## config.mk

```make
export PLATFORM = ihp-sg13g2
export DESIGN_NAME = replay_ctrl_flat
export DESIGN_NICKNAME = d
export VERILOG_FILES = /design/src/rtl/replay_pkg.sv /design/src/rtl/replay_ctrl_if.sv /design/src/rtl/replay_ctrl.sv /design/src/flat_wrapper.sv
export SDC_FILE = /design/constraint.sdc
export NUM_CORES = 1
export LEC_CHECK = 0
export ABC_AREA = 1
export BUFFER_PORTS_ARGS = -buffer_cell sg13g2_buf_2
export CAP_MARGIN = 40
export CORE_ASPECT_RATIO = 1.2
export CORE_MARGIN = 17
export CORE_UTILIZATION = 37
export DETAILED_ROUTE_END_ITERATION = 6
export PLACE_DENSITY_LB_ADDON = 0.25
export SKIP_CTS_REPAIR_TIMING = 1
export SLEW_MARGIN = 5
export SYNTH_ARGS = -nofsm -noshare
export SYNTH_HDL_FRONTEND = slang
export SYNTH_SLANG_ARGS = --single-unit
```

## constraint.sdc

```tcl
create_clock -name clk -period 3.84 [get_ports clk]
set_clock_uncertainty 0.2 [all_clocks]
set_input_delay 0.192 -clock clk [delete_from_list [all_inputs] [get_ports clk]]
set_output_delay 0.192 -clock clk [all_outputs]
set_load 0.05 [all_outputs]
```

## src/rtl/replay_pkg.sv

```systemverilog
// Shared defaults and state encoding for the link replay controller.
package replay_pkg;

  localparam int unsigned DW_DEF    = 16;
  localparam int unsigned DEPTH_DEF = 8;
  localparam int unsigned CW_DEF    = $clog2(DEPTH_DEF + 1);

  typedef enum logic [1:0] {
    IDLE  = 2'd0,
    RP_RD = 2'd1,
    RP_WR = 2'd2
  } state_e;

endpackage

```

## src/rtl/replay_ctrl_if.sv

```systemverilog
// Source handshake, link output, ack/nak and FIFO control bundle for replay_ctrl.
interface replay_ctrl_if #(
  parameter int unsigned DW    = replay_pkg::DW_DEF,
  parameter int unsigned DEPTH = replay_pkg::DEPTH_DEF
);
  localparam int unsigned CW = $clog2(DEPTH + 1);

  logic          src_valid;
  logic [DW-1:0] src_data;
  logic          src_ready;
  logic          tx_valid;
  logic [DW-1:0] tx_data;
  logic          ack;
  logic          nak;
  logic          fifo_en;
  logic          fifo_wr;
  logic          fifo_rd;
  logic [DW-1:0] fifo_din;
  logic [DW-1:0] fifo_dout;
  logic          fifo_empty;
  logic          fifo_full;
  logic [CW-1:0] outstanding;
  logic          busy;
  logic          err_ack;

  modport master (
    input  src_valid, src_data, ack, nak, fifo_dout, fifo_empty, fifo_full,
    output src_ready, tx_valid, tx_data, fifo_en, fifo_wr, fifo_rd, fifo_din,
           outstanding, busy, err_ack
  );

  modport slave (
    output src_valid, src_data, ack, nak, fifo_dout, fifo_empty, fifo_full,
    input  src_ready, tx_valid, tx_data, fifo_en, fifo_wr, fifo_rd, fifo_din,
           outstanding, busy, err_ack
  );
endinterface

```

## src/rtl/replay_ctrl.sv

```systemverilog
// Go-back-N replay controller: words sent to the link are kept in an external
// FIFO until acked; a nak rotates every outstanding word through the FIFO
// again, re-sending it in order at two cycles per word.
module replay_ctrl
  import replay_pkg::*;
#(
  parameter int unsigned DW    = DW_DEF,
  parameter int unsigned DEPTH = DEPTH_DEF
) (
  input logic           clk,
  input logic           rst_n,
  replay_ctrl_if.master bus
);

  localparam int unsigned    CW      = $clog2(DEPTH + 1);
  localparam logic [CW-1:0] DEPTH_C = CW'(DEPTH);
  localparam logic [CW-1:0] ONE_C   = CW'(1);

  state_e        state, state_nx;
  logic [CW-1:0] outstanding_q, outstanding_nx;
  logic [CW-1:0] rp_cnt, rp_cnt_nx;
  logic [CW-1:0] ack_pend, ack_pend_nx;
  logic          can_take;
  logic          has_word;

  // State and counter registers.
  always_ff @(posedge clk or negedge rst_n) begin
    if (!rst_n) begin
      state         <= IDLE;
      outstanding_q <= '0;
      rp_cnt        <= '0;
      ack_pend      <= '0;
    end else begin
      state         <= state_nx;
      outstanding_q <= outstanding_nx;
      rp_cnt        <= rp_cnt_nx;
      ack_pend      <= ack_pend_nx;
    end
  end

  // Next-state and outputs; everything is forced low while reset is held.
  always_comb begin
    state_nx       = state;
    outstanding_nx = outstanding_q;
    rp_cnt_nx      = rp_cnt;
    ack_pend_nx    = ack_pend;
    can_take       = 1'b0;
    has_word       = (outstanding_q != '0) && !bus.fifo_empty;
    bus.src_ready  = 1'b0;
    bus.tx_valid   = 1'b0;
    bus.tx_data    = '0;
    bus.fifo_en    = 1'b0;
    bus.fifo_wr    = 1'b0;
    bus.fifo_rd    = 1'b0;
    bus.fifo_din   = '0;
    bus.busy       = 1'b0;
    bus.err_ack    = 1'b0;

    if (rst_n) begin
      bus.fifo_en = 1'b1;
      bus.busy    = (state != IDLE);

      unique case (state)
        IDLE: begin
          can_take      = !bus.fifo_full && !bus.ack && (ack_pend == '0);
          bus.src_ready = can_take;
          if (bus.ack) begin
            if (has_word) begin
              bus.fifo_rd    = 1'b1;
              outstanding_nx = outstanding_q - ONE_C;
            end else begin
              bus.err_ack = 1'b1;
            end
          end else if (ack_pend != '0) begin
            // Acks that arrived during a replay are retired one per cycle.
            ack_pend_nx = ack_pend - ONE_C;
            if (has_word) begin
              bus.fifo_rd    = 1'b1;
              outstanding_nx = outstanding_q - ONE_C;
            end else begin
              bus.err_ack = 1'b1;
            end
          end else if (bus.src_valid && can_take) begin
            bus.fifo_wr    = 1'b1;
            bus.fifo_din   = bus.src_data;
            bus.tx_valid   = 1'b1;
            bus.tx_data    = bus.src_data;
            outstanding_nx = outstanding_q + ONE_C;
          end
          // Replay covers everything still held once this cycle's traffic settles.
          if (bus.nak && (outstanding_nx != '0)) begin
            rp_cnt_nx = outstanding_nx;
            state_nx  = RP_RD;
          end
        end
        RP_RD: begin
          bus.fifo_rd = 1'b1;
          state_nx    = RP_WR;
        end
        RP_WR: begin
          bus.fifo_wr  = 1'b1;
          bus.fifo_din = bus.fifo_dout;
          bus.tx_valid = 1'b1;
          bus.tx_data  = bus.fifo_dout;
          rp_cnt_nx    = rp_cnt - ONE_C;
          state_nx     = (rp_cnt > ONE_C) ? RP_RD : IDLE;
        end
        default: state_nx = IDLE;
      endcase

      if ((state != IDLE) && bus.ack && (ack_pend != DEPTH_C)) begin
        ack_pend_nx = ack_pend + ONE_C;
      end
    end
  end

  assign bus.outstanding = outstanding_q;

endmodule

```

## src/flat_wrapper.sv

```systemverilog
// flat-port wrapper written by rule: the top's interface ports become plain ports
module replay_ctrl_flat import replay_pkg::*;
#(
  parameter int unsigned DW    = DW_DEF,
  parameter int unsigned DEPTH = DEPTH_DEF
)
  (clk, rst_n, bus_src_valid, bus_src_data, bus_ack, bus_nak, bus_fifo_dout, bus_fifo_empty, bus_fifo_full, bus_src_ready, bus_tx_valid, bus_tx_data, bus_fifo_en, bus_fifo_wr, bus_fifo_rd, bus_fifo_din, bus_outstanding, bus_busy, bus_err_ack);
  replay_ctrl_if #(.DW(DW), .DEPTH(DEPTH)) bus_i ();
  input logic clk;
  input logic rst_n;
  input wire logic [$bits(bus_i.src_valid)-1:0] bus_src_valid;
  input wire logic [$bits(bus_i.src_data)-1:0] bus_src_data;
  input wire logic [$bits(bus_i.ack)-1:0] bus_ack;
  input wire logic [$bits(bus_i.nak)-1:0] bus_nak;
  input wire logic [$bits(bus_i.fifo_dout)-1:0] bus_fifo_dout;
  input wire logic [$bits(bus_i.fifo_empty)-1:0] bus_fifo_empty;
  input wire logic [$bits(bus_i.fifo_full)-1:0] bus_fifo_full;
  output wire logic [$bits(bus_i.src_ready)-1:0] bus_src_ready;
  output wire logic [$bits(bus_i.tx_valid)-1:0] bus_tx_valid;
  output wire logic [$bits(bus_i.tx_data)-1:0] bus_tx_data;
  output wire logic [$bits(bus_i.fifo_en)-1:0] bus_fifo_en;
  output wire logic [$bits(bus_i.fifo_wr)-1:0] bus_fifo_wr;
  output wire logic [$bits(bus_i.fifo_rd)-1:0] bus_fifo_rd;
  output wire logic [$bits(bus_i.fifo_din)-1:0] bus_fifo_din;
  output wire logic [$bits(bus_i.outstanding)-1:0] bus_outstanding;
  output wire logic [$bits(bus_i.busy)-1:0] bus_busy;
  output wire logic [$bits(bus_i.err_ack)-1:0] bus_err_ack;
  assign bus_i.src_valid = bus_src_valid;
  assign bus_i.src_data = bus_src_data;
  assign bus_i.ack = bus_ack;
  assign bus_i.nak = bus_nak;
  assign bus_i.fifo_dout = bus_fifo_dout;
  assign bus_i.fifo_empty = bus_fifo_empty;
  assign bus_i.fifo_full = bus_fifo_full;
  assign bus_src_ready = bus_i.src_ready;
  assign bus_tx_valid = bus_i.tx_valid;
  assign bus_tx_data = bus_i.tx_data;
  assign bus_fifo_en = bus_i.fifo_en;
  assign bus_fifo_wr = bus_i.fifo_wr;
  assign bus_fifo_rd = bus_i.fifo_rd;
  assign bus_fifo_din = bus_i.fifo_din;
  assign bus_outstanding = bus_i.outstanding;
  assign bus_busy = bus_i.busy;
  assign bus_err_ack = bus_i.err_ack;
  replay_ctrl #(.DW(DW), .DEPTH(DEPTH)) u_core (.clk(clk), .rst_n(rst_n), .bus(bus_i));
endmodule
```

Yosys cells after proc, flatten, opt, wreduce, memory -nomap -nowiden
Cells that the tools add are included.

Bits in registers: 14. Bits of input ports: 39. Output and inout port bits: 43.

Add/sub/neg operators: 5. Magnitude comparators: 1. Eq/ne operators: 5. Muxes and demuxes: 39. Reduce and logical (&&, ||, !) cells: 23.

Operator list (number): 16-bit 2-to-1 mux (4); 4-bit 2-to-1 mux (11); 16-bit one-hot mux with 2 select lines (1); 1-bit 2-to-1 mux (18); 4-bit nonzero test (3); 4-bit by 1-bit subtractor with 4-bit output, second input constant (3); 4-bit by 1-bit adder with 4-bit output, second input constant (2); 4-bit one-hot mux with 2 select lines (1); 2-bit nonzero test (4); 1-bit logical AND (7); 2-bit one-hot mux with 3 select lines (1); 4-bit by 1-bit greater-than comparator with 1-bit output, second input constant (1); 4-bit zero test (1); 2-bit by 1-bit != test with 1-bit output, second input constant (2); 4-bit != test, second input constant (1); 1-bit one-hot mux with 2 select lines (2); 2-bit AND reduction (2); 4-bit AND reduction (1); 1-bit zero test (3); 3-bit AND reduction (1); 2-bit by 1-bit == test with 1-bit output, second input constant (1); 2-bit == test, second input constant (1); 2-bit zero test (1); 2-bit 2-to-1 mux (1).

Depth between registers and ports, before layout
Depth after elaboration: 13. Depth in mapped cells: 15.

Worst setup path before layout
No wires, ideal clock.

Kind: flip-flop to output port. From: register u_core.ack_pend[3]. To: output bus_tx_data[10]. Arrival: 1.580 ns. Data required time: 3.448 ns. Path slack: 1.868 ns. Cell stages (with the launch flop): 11. Cell sequence: dfrbpq_1 nor2_2 nand3_1 buf_4 nor2b_2 nand2_1 nor2b_2 buf_1 a22oi_1 nor2_1 buf_1.

Cells in the longest elaborated chain, start to end: 8. Elaborated cells between the ends (all ways): 9.

RTL lines: from (decl) (line replay_ctrl.sv:22) `logic [CW-1:0] ack_pend, ack_pend_nx;`; from (signal assigned) (line replay_ctrl.sv:37) `ack_pend <= ack_pend_nx;`; 4-bit zero test (line replay_ctrl.sv:65) `can_take = !bus.fifo_full && !bus.ack && (ack_pend == '0);`; 1-bit logical AND (line replay_ctrl.sv:65); 1-bit logical AND (line replay_ctrl.sv:83) `end else if (bus.src_valid && can_take) begin`; 16-bit 2-to-1 mux; 16-bit 2-to-1 mux (*) (2 in a row); 16-bit one-hot mux with 2 select lines (*); 16-bit 2-to-1 mux (*); to (decl) (line flat_wrapper.sv:20) `output wire logic [$bits(bus_i.tx_data)-1:0] bus_tx_data;`.

Mark *: on every way between the ends. The rest lies on a longest branch, timed or not.

Final worst setup path
From: register u_core.ack_pend[3]. To: output bus_fifo_din[5].

Cells in the longest elaborated chain, start to end: 8. Elaborated cells between the ends (all ways): 9.

RTL lines: 4-bit zero test (line replay_ctrl.sv:65); 1-bit logical AND (line replay_ctrl.sv:65); 1-bit logical AND (line replay_ctrl.sv:83); 16-bit 2-to-1 mux (line replay_ctrl.sv:83); 16-bit 2-to-1 mux (*) (line replay_ctrl.sv:74) `end else if (ack_pend != '0) begin`; 16-bit 2-to-1 mux (*) (line replay_ctrl.sv:67) `if (bus.ack) begin`; 16-bit one-hot mux with 2 select lines (*) (line replay_ctrl.sv:63) `unique case (state)`; 16-bit 2-to-1 mux (*) (line replay_ctrl.sv:59) `if (rst_n) begin`; to (decl) (line flat_wrapper.sv:24) `output wire logic [$bits(bus_i.fifo_din)-1:0] bus_fifo_din;`.

Marks and branches as above.

==> metrics.txt <==
critical path, cell by cell nor2_2 > nand3_1 > nor2b_2 > nand2_1 > nor2b_2 > buf_1 > buf_1 > a22oi_1 > nor2_1 > buf_2; Synth cell types 21; Clock power frac 0.062; YS warnings 1; Tapcell Cnt 0; CTS buffer count 3; vias in the first global route 1587; IO Port Bufs 81; P_int 511 µW; Final Cycle Share 0.512; CP Launch Type flip-flop; highest cell delay on the worst timing path 0.21 ns; top cell family by delay on the critical path simple AND/OR/NAND/NOR gates; dpl cell area 2940 µm²; Final nets 317; CP Capture Type output pin; crit path DAT 1.57 ns; GRT overflow 0; Psw 429 µW; crit path time final 1.97 ns; most frequent cells in the layout buf_2 (81), nor2_1 (40), nand2_1 (30); Metal2 track demand over resource 0.148; Worst Path Buf+Inv 3; hold crit path type in2async; RSZ-0062 raised after global routing false; Slew HR 0.860; Metal3 Use GR 0.113; Area growth syn-to-layout 29.4%; Antenna diodes 0; drt wl/cell 21.3 µm; placed wire-length estimate 5020 µm; Starting DRT DRC Count 68; Combinational Power Share 0.577; DIE AREA 12800 µm²; vias 1461; global-route wire length before repair 9350 µm; clk sinks 14; DRC 0; Seq/Total Area, Yosys 0.298; Finish-stage setup viols 0; Pre-antenna DRT Iters 4; number of max-cap violations 0; ANT nets after route 0; Fmax 508 MHz; Avg Cell Area, Syn 11.2 µm²; VDD IR max 3.35 mV; final instance area 2980 µm²; CP max-delay cell dfrbpq_1; Leakage 199 nW; WS Path Type reg2out; Bufs on Longest Clock Path 2; CTS tree done; initial core utilization 0.387; Final Total Pwr 941 µW; Pwr Density 316 nW/µm²; final core utilization 0.501; RePlAce Congestion 0.610; # rows 22; All-Layer GR Usage 0.0645; pins over their fanout limit 0; clock slew at reported path FFs 0.05 ns; core area 5950 µm²; post-synthesis cell count 205; worst-path fanout max 7; Final Hold Viols 0; dpl ws 2.01 ns; Yosys reg bits 14; switching share of total power 0.456; syn nets 244; share of cells above drive strength 1 0.348; Setup TNS 0 ns; Worst EP required 3.45 ns; initial antenna violation count 0; Setup WS post-layout 1.87 ns; status finished clean; DR vias/cell 5.29; pin count of the biggest net entering global routing 9; Fillers 374; Slew @ Worst Pin 0.351 ns; Chip Width 106 µm; busiest grt layer Metal2; WL final 5890 µm; Post-Synthesis Cell Area 2300 µm²; Root Driver buf_4; commonest non-fill, non-tap cell in the layout buf_2; Sequential Power Share 0.362; depth of the CTS H-tree 1; Max Slew Vio Count 0; Metal4 Use GR 0; Boundary Pins 82; worst-skew pair later-pin latency 0.17 ns; die height 120 µm
-- area by class of cell --
| class | count | area, µm² | area share |
|---|---|---|---|
| sequential | 14 | 686 | 0.230 |
| inverter | 18 | 99.8 | 0.0335 |
| multi-input combinational | 150 | 1340 | 0.451 |
| timing repair buffer | 91 | 807 | 0.271 |
| clock buffer | 3 | 43.5 | 0.0146 |
-- worst reg2reg max path: stages, from the launching register on --
cell	delay, ns
dfrbpq_1	0.21
nor2_2	0.07
nand3_1	0.12
buf_1	0.17
nand2_1	0.11
nand2_1	0.09
o21ai_1	0.18
nand3_1	0.14
nand2_2	0.05
nand2_2	0.12
nand2_2	0.07
nand2_1	0.05
nand2_1	0.03
-- synthesized netlist by cell type --
library cell,instances,area [µm²]
nor2_2,4,43.5
xnor2_1,5,72.6
o21ai_1,9,81.6
or4_1,1,14.5
nor3_1,4,36.3
nor2b_2,3,38.1
nor2b_1,2,18.1
a21oi_1,11,99.8
inv_1,17,92.5
buf_4,1,14.5
dfrbpq_1,14,686
mux2_1,2,36.3
nand2_2,4,43.5
nand2b_1,3,27.2
inv_2,1,7.26
nor2_1,40,290
nand3_1,15,136
nand3b_1,1,12.7
a22oi_1,16,174
nand2_1,30,218
buf_1,22,160
-- logic make-up (layout without fill, tap and decap cells) --
family,after synthesis,count (layout),share of synthesized area
AOI/OAI and AO/OA,36,36,0.154
xor gates and xnor gates,5,5,0.0315
buffers and inverters,41,112,0.119
DFF,14,14,0.298
muxes,2,2,0.0158
and+or+nand+nor,107,107,0.382
-- final timing paths --
path                                                   to                            from  slack [ns]  cells past startpoint
max                                       bus_fifo_din[5]  u_core.ack_pend[3]$_DFFE_PN0P_        1.87                     10
min                           u_core.state[1]$_DFFE_PN0P_                           rst_n        0.05                      1
max reg2reg                  u_core.rp_cnt[0]$_DFFE_PN0P_  u_core.ack_pend[3]$_DFFE_PN0P_        2.11                     12
min reg2reg                  u_core.rp_cnt[3]$_DFFE_PN0P_    u_core.rp_cnt[3]$_DFFE_PN0P_        0.12                      2
max in group asynchronous  u_core.ack_pend[3]$_DFFE_PN0P_                           rst_n        2.92                      3
min in group clk             u_core.rp_cnt[3]$_DFFE_PN0P_    u_core.rp_cnt[3]$_DFFE_PN0P_        0.12                      2
-- per-stage QoR --
| step | instances | hold WS, ns |
|---|---|---|
| detailed placement | 273 | 0.104 |
| global placement | 273 | 0.100 |
| CTS | 276 | 0.0491 |
| global route | 276 | 0.0450 |
| floorplan | 205 | 0.0842 |
| finish | 276 | 0.0498 |
-- power by group through the flow --
stage,combinational (mW),clock (mW),sequential [mW]
after detailed placement,0.543,0,0.343
after global routing,0.598,0.0653,0.349
after CTS,0.545,0.0596,0.341
final,0.543,0.0578,0.340
after global placement,0.540,0,0.344
after floorplan,0.395,0,0.361
-- per-layer routing --
layer | wire [µm] | vias up
Metal1 | - | 811
Metal4 | 63 | 0
Metal3 | 2930 | 6
Metal2 | 2890 | 644
Metal5 | 0 | -
-- sequential cells by signal (all words and copies together) (netlist names) --
signal and count:
u_core.bus.outstanding 4, u_core.state 2, u_core.rp_cnt 4, u_core.ack_pend 4
Power figures use the tool's default switching activity.
